### config.mk
export PLATFORM = asap7
export DESIGN_NAME = glyph_row_fetch
export DESIGN_NICKNAME = d
export VERILOG_FILES = /design/src/rtl/glyph_row_fetch.sv
export SDC_FILE = /design/constraint.sdc
export NUM_CORES = 1
export LEC_CHECK = 0
export BUFFER_PORTS_ARGS = -buffer_cell BUFx2_ASAP7_75t_R
export CAP_MARGIN = 0
export CELL_PAD_IN_SITES_DETAIL_PLACEMENT = 1
export CELL_PAD_IN_SITES_GLOBAL_PLACEMENT = 1
export CORE_ASPECT_RATIO = 1.1
export CORE_MARGIN = 1.5
export CORE_UTILIZATION = 45
export CORNER = BC
export DETAILED_ROUTE_END_ITERATION = 8
export GPL_ROUTABILITY_DRIVEN = 1
export PLACE_DENSITY = 0.82
export SLEW_MARGIN = 30
export SYNTH_ARGS = -nofsm -noshare
export SYNTH_HDL_FRONTEND = slang
export SYNTH_SLANG_ARGS = --single-unit
### constraint.sdc
# times in ps, capacitances in fF
create_clock -name clk -period 330 [get_ports clk]
set_input_delay 66 -clock clk [delete_from_list [all_inputs] [get_ports clk]]
set_output_delay 66 -clock clk [all_outputs]
set_load 0.5 [all_outputs]
### src/rtl/glyph_row_fetch.sv
// glyph_row_fetch: latches one character code, reads its glyph rows from the font ROM and
// streams them out in order through a 2-entry buffer that absorbs the ROM read latency.
module glyph_row_fetch #(
    parameter int unsigned ROWS   = 16,
    parameter int unsigned CODE_W = 8,
    parameter int unsigned DATA_W = 8
) (
    input  logic                           clk,
    input  logic                           reset,
    input  logic                           char_valid,
    output logic                           char_ready,
    input  logic [CODE_W-1:0]              char_code,
    output logic [CODE_W+$clog2(ROWS)-1:0] rom_ad,
    output logic                           rom_ce,
    output logic                           rom_oce,
    input  logic [DATA_W-1:0]              rom_dout,
    output logic                           row_valid,
    input  logic                           row_ready,
    output logic [DATA_W-1:0]              row_data,
    output logic [$clog2(ROWS)-1:0]        row_idx,
    output logic                           row_last,
    output logic                           busy
);
    localparam int unsigned RW = $clog2(ROWS);
    localparam logic [RW-1:0] LastRow = RW'(ROWS - 1);

    typedef enum logic [1:0] {StIdle, StFetch, StDrain} state_t;

    state_t              r_state;
    state_t              w_state_d;
    logic [CODE_W-1:0]   r_code;
    logic [CODE_W-1:0]   w_code_d;
    logic [RW-1:0]       r_issue_row;
    logic [RW-1:0]       w_issue_row_d;
    logic                r_inflight;
    logic [RW-1:0]       r_cap_idx;
    logic [1:0]          r_occ;
    logic [1:0]          w_occ_d;
    logic [DATA_W-1:0]   r_head_data;
    logic [DATA_W-1:0]   w_head_data_d;
    logic [RW-1:0]       r_head_idx;
    logic [RW-1:0]       w_head_idx_d;
    logic [DATA_W-1:0]   r_tail_data;
    logic [DATA_W-1:0]   w_tail_data_d;
    logic [RW-1:0]       r_tail_idx;
    logic [RW-1:0]       w_tail_idx_d;
    logic                w_issue;
    logic                w_pop;
    logic                w_push;
    logic [2:0]          w_pend;

    assign w_pop  = (r_occ != 2'd0) && row_ready;
    assign w_push = r_inflight;
    // Rows that will still be held or in flight after this cycle's pop.
    assign w_pend = {1'b0, r_occ} + {2'b00, r_inflight} - {2'b00, w_pop};

    always_comb begin
        w_state_d     = r_state;
        w_code_d      = r_code;
        w_issue_row_d = r_issue_row;
        w_issue       = 1'b0;
        case (r_state)
            StIdle: begin
                if (char_valid) begin
                    w_state_d     = StFetch;
                    w_code_d      = char_code;
                    w_issue_row_d = '0;
                end
            end
            StFetch: begin
                if (w_pend < 3'd2) begin
                    w_issue       = 1'b1;
                    w_issue_row_d = r_issue_row + RW'(1);
                    if (r_issue_row == LastRow) begin
                        w_state_d = StDrain;
                    end
                end
            end
            StDrain: begin
                if (w_pend == 3'd0) begin
                    w_state_d = StIdle;
                end
            end
            default: w_state_d = StIdle;
        endcase
    end

    always_comb begin
        w_occ_d       = r_occ;
        w_head_data_d = r_head_data;
        w_head_idx_d  = r_head_idx;
        w_tail_data_d = r_tail_data;
        w_tail_idx_d  = r_tail_idx;
        case ({w_push, w_pop})
            2'b10: begin
                if (r_occ == 2'd0) begin
                    w_head_data_d = rom_dout;
                    w_head_idx_d  = r_cap_idx;
                end else begin
                    w_tail_data_d = rom_dout;
                    w_tail_idx_d  = r_cap_idx;
                end
                w_occ_d = r_occ + 2'd1;
            end
            2'b01: begin
                w_head_data_d = r_tail_data;
                w_head_idx_d  = r_tail_idx;
                w_occ_d       = r_occ - 2'd1;
            end
            2'b11: begin
                if (r_occ == 2'd2) begin
                    w_head_data_d = r_tail_data;
                    w_head_idx_d  = r_tail_idx;
                    w_tail_data_d = rom_dout;
                    w_tail_idx_d  = r_cap_idx;
                end else begin
                    w_head_data_d = rom_dout;
                    w_head_idx_d  = r_cap_idx;
                end
            end
            default: ;
        endcase
    end

    always_ff @(posedge clk) begin
        if (reset) begin
            r_state     <= StIdle;
            r_code      <= '0;
            r_issue_row <= '0;
            r_inflight  <= 1'b0;
            r_cap_idx   <= '0;
            r_occ       <= 2'd0;
            r_head_data <= '0;
            r_head_idx  <= '0;
            r_tail_data <= '0;
            r_tail_idx  <= '0;
        end else begin
            r_state     <= w_state_d;
            r_code      <= w_code_d;
            r_issue_row <= w_issue_row_d;
            r_inflight  <= w_issue;
            if (w_issue) begin
                r_cap_idx <= r_issue_row;
            end
            r_occ       <= w_occ_d;
            r_head_data <= w_head_data_d;
            r_head_idx  <= w_head_idx_d;
            r_tail_data <= w_tail_data_d;
            r_tail_idx  <= w_tail_idx_d;
        end
    end

    // Reset gates the request/read strobes so nothing is issued while state is being cleared.
    assign char_ready = (r_state == StIdle) && !reset;
    assign busy       = (r_state != StIdle);
    assign rom_ce     = w_issue && !reset;
    assign rom_ad     = rom_ce ? {r_code, r_issue_row} : '0;
    assign rom_oce    = 1'b1;
    assign row_valid  = (r_occ != 2'd0);
    assign row_data   = r_head_data;
    assign row_idx    = r_head_idx;
    assign row_last   = row_valid && (r_head_idx == LastRow);

endmodule
==> metrics.txt, run 1 <==
starting density of the core=0.4710; delay-heaviest family, CP=flip-flops; post-DP HPWL=between 400 and 500 um; Die Area=about 130 sq um; most used cell, CP=OA21x2; vias in the first global route=about 2.2k; Sw Ratio=0.3077; Crit-path slowest cell=DFFHQNx1; area delta synth->final=14.42%; Via Count=between 2k and 2.5k; DRT antenna net count=0; top_reg_cell synth=DFFHQNx1; Pleak=between 20 and 25 nW; Reg2Reg Depth=5; clock group share of total power=0.255; Max FO, Critical Path=10; min Tclk post-route=299.4 ps; crit path kind=reg2out; hold endpoint=r_cap_idx[0]; clock sink total=45; Worst setup EP type=primary output; commonest non-fill, non-tap cells in the layout=53 x BUFx2, 45 x DFFHQNx1, 37 x NAND2x1; routability cong.=0.5393; f_max=~3.3 GHz; CP bufs+invs=1; flops & latches, synth=45; Critical R2R Launch=r_occ[0]; die height=11.98 um; post_cts resized=0; post-synthesis cell type count=23; first-pass GRT wire length=between 1000 and 1500 um; Clock transition at path regs=between 30 and 40 ps; Final Skew=5.259 ps; # Max-Cap Violations=0; CTS Buffer Depth=2; row count=32; Seq/Total Area, Yosys=0.3981; crit path launch type=flip-flop; largest net degree at the start of global routing=26; worst hold margin=roughly 36 ps; Synth Cell Area=around 33 sq um; Routed wire per std cell=between 1.5 and 2 um; Hold Crit Class=in2reg; CP cell instances=OA21x2, OA21x2, AND2x4, NAND2x2, NOR2x1, BUFx2; GRT overflow=0; RSZ-0062 raised after global routing=false; Root Buffer=BUFx2; commonest non-fill, non-tap cell in the layout=BUFx2; first-pass iteration count of the detailed router=3; Finish-stage setup viols=0; Total Routed Length=637 um; hold buffers post-CTS=0; Max Slew Vio Count=0; Final Hold Viols=0; Hold Crit Depth=2; yosys warns=1; share of cells above drive strength 1=0.4112; Setup Fix Bufs, Post-CTS=0; setup_tns=0 ps; Tightest Pin Transition=between 70 and 80 ps; Post-Syn Nets=284; reg2reg setup slack=119 ps; Buffers on Ports=48; Inserted Diodes=0; H-tree lvl count=2; status=complete, no violations; Reg-to-Reg End=row_data[6]; Via density=between 6 and 7; Worst Path Arrival=between 200 and 250 ps; Worst-Skew Late Latency=between 40 and 50 ps; Initial DRC Count=48; core area=about 70 sq um; Comb power frac=0.193; Ports=50; worst vdd ir=3.046 mV; Seq pwr share=0.551; Layout Nets=~320; async set or reset register ratio after synthesis=0; Gate Count Post-Synth=~260; Tot GR Track Use=0.05745; fillers=523; CTS tree=done; Tcrit/Tclk final=0.9071; Power Density=between 10000 and 15000 nW/um^2; Die X-Extent=between 10 and 15 um; Slew headroom=0.7647; Power Internal=~300 uW; CP required=around 260 ps; CTS Buf Count=5; Switch Pwr=130.2 uW; Syn Area/Cell=between 0.1 and 0.15 sq um; hold_sp=reset; slowest stage delay, CP=60 ps; DRC violations left=0
==> kinds of logic (layout without fill, tap and decap cells) <==
kind of cell	count (synthesis)	after routing	synth area share
other	1	1	0.001327
buffers and inverters	50	90	0.09111
DFF	45	45	0.3981
AOI/OAI and AO/OA	78	78	0.2574
xor gates and xnor gates	1	1	0.004865
and+or+nand+nor	89	89	0.2472
==> flip-flops by register name (all words and copies together) (netlist names) <==
register     cells
r_cap_idx        4
r_code           8
r_inflight       1
r_issue_row      4
r_occ            2
r_state          2
r_tail_data      8
r_tail_idx       4
row_data         8
row_idx          4
==> per-layer routing <==
metal / vias to the layer above / global-route usage / wire length [um]
M5: 0 / 0.02037 / 29
M4: 33 / 0.02435 / 44
M1: 961 / - / -
M7: - / 0 / 0
M3: 88 / 0.1143 / 311
M2: 1238 / 0.1210 / 252
M6: 0 / 0 / 0
==> how the worst max path moves through the flow <==
stage	start	depth (start not counted)	end
after global routing	r_occ[0]	6	rom_ad[8]
after CTS	r_occ[0]	6	rom_ad[5]
after detailed placement	row_ready	7	rom_ad[5]
after floorplan	row_ready	7	rom_ad[10]
final	r_occ[0]	6	rom_ad[5]
after global placement	row_ready	7	rom_ad[7]
==> synthesized netlist by cell type (3+ instances only) <==
cell type   n  area, sq um
DFFHQNx1   45        13.12
NAND2x1    37        3.237
OA211x2    36        4.199
INVx1      29        1.268
NOR2x1     26        2.274
AO21x1     21        1.837
OA21x2     16        1.633
BUFx2      15        1.094
AND3x1     11       0.9623
BUFx3       4       0.3499
NAND2x2     3       0.4374
OR3x1       3       0.2624
==> cell type report <==
type / instances / area [sq um] / share of cell area
clock inverter: 3 / 0.3208 / 0.008504
inverter: 29 / 1.268 / 0.03363
sequential: 45 / 13.12 / 0.3479
clock buffer: 5 / 0.3645 / 0.009664
multi-input combinational: 168 / 16.80 / 0.4453
tap: 64 / 1.866 / 0.04948
timing repair buffer: 53 / 3.937 / 0.1044
tie: 1 / 0.04374 / 0.001160
==> metrics by stage <==
step                      cell area [sq um]    util  worst slack [ps]  total power, mW  std cells
after CTS                             37.72  0.5390             29.65           0.4261        368
final                                 37.72  0.5390             30.64           0.4231        368
after global routing                  37.72  0.5390             19.82           0.4359        368
after global placement                37.03  0.5292             63.15           0.3222        360
after floorplan                       32.97       -             85.37           0.3075        264
after detailed placement              37.03  0.5292             60.53           0.3233        360
==> power by group through the flow <==
| stage | clock network (mW) | logic, mW | registers (mW) |
|---|---|---|---|
| 2_1_floorplan | 0 | 0.0682 | 0.239 |
| 3_3_place_gp | 0 | 0.0812 | 0.241 |
| 3_5_place_dp | 0 | 0.0821 | 0.241 |
| 4_1_cts | 0.110 | 0.0824 | 0.233 |
| 5_1_grt | 0.116 | 0.0862 | 0.234 |
| 6_report | 0.108 | 0.0818 | 0.233 |
(Power assumes the default switching activity.)
==> run 2: changes to the inputs <==
CAP_MARGIN = not set   (was 0)
CORE_UTILIZATION = 46   (was 45)
PLACE_DENSITY = 0.83   (was 0.82)
==> metrics.txt, run 2 (same netlist as run 1, synthesis figures left out) <==
CTS Buffer Depth=2; commonest non-fill, non-tap cell in the layout=BUFx2; setup ws final=29.46 ps; post-place setup slack=57.26 ps; Tot GR Track Use=0.06015; status=complete, no violations; Max FO, Critical Path=10; routability cong.=0.5086; largest net degree at the start of global routing=31; Root Buffer=BUFx2; commonest non-fill, non-tap cells in the layout=53 x BUFx2, 45 x DFFHQNx1, 37 x NAND2x1; row count=32; post-route insts no fill=365; crit path launch type=flip-flop; Max Slew Vio Count=0; # Max-Cap Violations=0; Worst-Skew Late Latency=roughly 41 ps; Tcrit/Tclk final=0.9107; core area=between 60 and 70 sq um; Ports=50; Layout Utilization=0.5434; clock sink total=45; Finish-stage setup viols=0; first-pass iteration count of the detailed router=4; Routed wire per std cell=approximately 1.8 um; hold buffers post-CTS=0; Via density=between 6 and 7; post-DP HPWL=roughly 470 um; RSZ-0062 raised after global routing=false; Die Area=approximately 130 sq um; worst setup path startpoint=r_occ[0]; min Tclk post-route=about 300 ps; Power Density=roughly 12000 nW/um^2; Initial DRC Count=a little over 40; Final Hold Viols=0; Total Routed Length=~640 um; setup_tns=0 ps; Layout Nets=around 320; Slew headroom=0.5264; CTS Buf Count=5; starting density of the core=0.4742; Setup Fix Bufs, Post-CTS=0; Worst setup EP type=primary output; Buffers on Ports=between 40 and 50; Tightest Pin Transition=around 150 ps; crit path kind=reg2out; f_max=3.327 GHz; Pleak=approximately 24 nW; Placed Cells=358; Reg-to-Reg End=r_tail_data[4]; Clock transition at path regs=31 ps; Critical R2R Launch=r_occ[0]; Tot Pwr=approximately 450 uW; die height=11.88 um; Via Count=between 2k and 2.5k; first-pass GRT wire length=roughly 1100 um; Worst Path Arrival=about 230 ps; DRC violations left=0; worst vdd ir=2.679 mV; reg2reg setup slack=about 100 ps; Final Skew=3.841 ps; Hold Crit Class=in2reg; Die X-Extent=around 11 um; CTS tree=done; area delta synth->final=14.60%; GRT overflow=0; Reg2Reg Depth=5; CP required=between 200 and 300 ps; share of cells above drive strength 1=0.4053; Inserted Diodes=0; termination of the worst setup path=rom_ad[9]; H-tree lvl count=2; vias in the first global route=about 2.3k; DRT antenna net count=0; post_cts resized=0
## run 2: cell count changes in the layout (fill, tap and decap cells not counted), sizes merged
| cell | previous run | this run |
|---|---|---|
| INV | 32 | 29 |
## run 2: how the worst min path moves through the flow
stage | endpoint | slack, ps | from | cells past startpoint
final | r_state[0] | 38 | reset | 2
after global routing | r_state[0] | 37 | reset | 2
after CTS | r_state[0] | 37 | reset | 2
after detailed placement | r_cap_idx[0] | 42 | r_cap_idx[0] | 1
after global placement | r_cap_idx[0] | 42 | r_cap_idx[0] | 1
after floorplan | r_cap_idx[0] | 39 | r_cap_idx[0] | 1
## run 2: critical path: stages (launching register included)
cell      delay (ps)
DFFHQNx1          59
OA21x2            25
OA21x2            28
AND2x4            24
NAND2x2           22
NOR2x1            13
BUFx2             16
## run 2: area by class of cell
class	count	area (sq um)
multi-input combinational	168	16.80
inverter	29	1.268
tie	1	0.04374
tap	64	1.866
fill	506	31.74
timing repair buffer	51	3.762
sequential	45	13.12
clock buffer	7	0.9185
## run 2: power by group
part | switching (mW) | internal (mW)
combinational | 0.0414 | 0.0403
sequential | 0.0105 | 0.222
clock | 0.0676 | 0.0683
## run 2: routing by layer
| layer | up-vias | track usage | wire [um] |
|---|---|---|---|
| M4 | 28 | 0.02903 | 60 |
| M1 | 956 | - | - |
| M7 | - | 0 | 0 |
| M6 | 0 | 0 | 0 |
| M2 | 1216 | 0.1180 | 254 |
| M5 | 0 | 0.01983 | 27 |
| M3 | 114 | 0.1253 | 301 |
## run 2: per-stage QoR
| stage | hold WS (ps) | instance area, sq um |
|---|---|---|
| final | 37.55 | 37.78 |
| after global routing | 37.11 | 37.78 |
| after CTS | 37.26 | 37.78 |
| after detailed placement | 41.90 | 36.86 |
| after global placement | 41.79 | 36.86 |
| after floorplan | 39.09 | 32.97 |
==> run 3: changes to the inputs <==
CORE_ASPECT_RATIO = not set   (was 1.1)
MAX_ROUTING_LAYER = M5   (was not set)
==> metrics.txt, run 3 (same netlist as run 1, synthesis figures left out) <==
CTS Buffer Depth=2; vias in the first global route=about 2.2k; Max Slew Vio Count=0; hold_sp=reset; f_max=around 3.4 GHz; Tcrit/Tclk final=0.8969; largest net degree at the start of global routing=28; crit path launch type=flip-flop; Power Density=approximately 11000 nW/um^2; Reg2Reg Depth=5; setup_tns=0 ps; DRC violations left=0; H-tree lvl count=2; worst setup path startpoint=r_occ[0]; cell depth of the worst setup path=6; Worst Path Arrival=230 ps; Ports=50; starting density of the core=0.4831; post-DP HPWL=460 um; Layout Nets=approximately 320; first-pass GRT wire length=about 1000 um; Hold Crit Class=in2reg; Clock transition at path regs=~32 ps; Worst-Skew Late Latency=roughly 42 ps; core area=68.23 sq um; hold endpoint=r_cap_idx[0]; CTS tree=done; Final Hold Viols=0; setup ws final=about 34 ps; CP bufs+invs=1; min Tclk post-route=~300 ps; Setup Fix Bufs, Post-CTS=0; crit path kind=reg2out; CTS Buf Count=5; Worst setup EP type=primary output; CP cell instances=OA21x2, OA21x2, AND2x4, NAND2x2, NOR2x1, BUFx2; commonest non-fill, non-tap cell in the layout=BUFx2; Slew headroom=0.5451; # Max-Cap Violations=0; Critical R2R Launch=r_occ[0]; post_cts resized=0; Reg-to-Reg End=r_tail_data[3]; Final Skew=between 4 and 5 ps; delay-heaviest family, CP=flip-flops; post-place setup slack=roughly 61 ps; Tot GR Track Use=0.07703; Inserted Diodes=0; slowest stage delay, CP=just under 60 ps; CP required=264 ps; Crit-path slowest cell=DFFHQNx1; Finish-stage setup viols=0; Die Area=approximately 130 sq um; Pleak=about 24 nW; GRT overflow=0; RSZ-0062 raised after global routing=false; Initial DRC Count=40; Routed wire per std cell=between 1.5 and 2 um; most used cell, CP=OA21x2; Buffers on Ports=between 40 and 50; commonest non-fill, non-tap cells in the layout=53 x BUFx2, 45 x DFFHQNx1, 37 x NAND2x1; DRT antenna net count=0; area delta synth->final=13.98%; worst vdd ir=approximately 2.7 mV; first-pass iteration count of the detailed router=4; Die X-Extent=11.47 um; routability cong.=~0.56; Total Routed Length=around 630 um; Tightest Pin Transition=145.6 ps; Via density=between 6 and 7; row count=30; die height=11.47 um; Via Count=2357; Max FO, Critical Path=10; hold buffers post-CTS=0; clock sink total=45; share of cells above drive strength 1=0.4092; status=complete, no violations; Hold Crit Depth=2; reg2reg setup slack=roughly 110 ps; Root Buffer=BUFx2
-- run 3: changes by cell type in the layout (fill, tap and decap cells not counted), sizes merged --
cell	previous run	this run
INV	29	31
-- run 3: stage by stage --
| step | std cells | instance area, sq um | hold WS (ps) | util | power, mW |
|---|---|---|---|---|---|
| floorplan | 264 | 32.97 | 39.09 | - | 0.3075 |
| global placement | 355 | 36.83 | 43.32 | 0.5397 | 0.3226 |
| detailed placement | 355 | 36.83 | 42.41 | 0.5397 | 0.3234 |
| CTS | 363 | 37.57 | 36.08 | 0.5506 | 0.4328 |
| global route | 363 | 37.57 | 33.85 | 0.5506 | 0.4437 |
| finish | 363 | 37.57 | 35.91 | 0.5506 | 0.4303 |
-- run 3: worst register-to-register path, stage by stage, from the launching register on --
cell	delay (ps)
DFFHQNx1	60
INVx1	22
AO21x1	20
AO21x1	64
NAND2x1	27
OA211x2	22
-- run 3: area by class of cell --
cell class                      instances  area, sq um
Fill cell                             518        30.66
Tap cell                               60        1.750
Timing Repair Buffer                   52        3.849
Clock inverter                          2       0.1458
Tie cell                                1      0.04374
Inverter                               29        1.268
Sequential cell                        45        13.12
Multi-Input combinational cell        168        16.80
Clock buffer                            6       0.5978
-- run 3: worst max-delay path by stage --
stage | to
floorplan | rom_ad[10]
global placement | rom_ad[4]
detailed placement | rom_ad[11]
CTS | rom_ad[11]
global route | rom_ad[8]
finish | rom_ad[11]
-- run 3: where the power goes --
part           internal (mW)  switching (mW)
Clock                 0.0448          0.0707
Combinational         0.0405          0.0414
Sequential             0.222          0.0104
-- run 3: layer usage --
metal  vias up  wire, um  global-route usage
M7           -         0                   -
M6           0         0                   -
M5           0        31             0.02497
M4          31        54             0.02301
M3         126       281              0.1077
M2        1241       265              0.1349
M1         959         -                   -
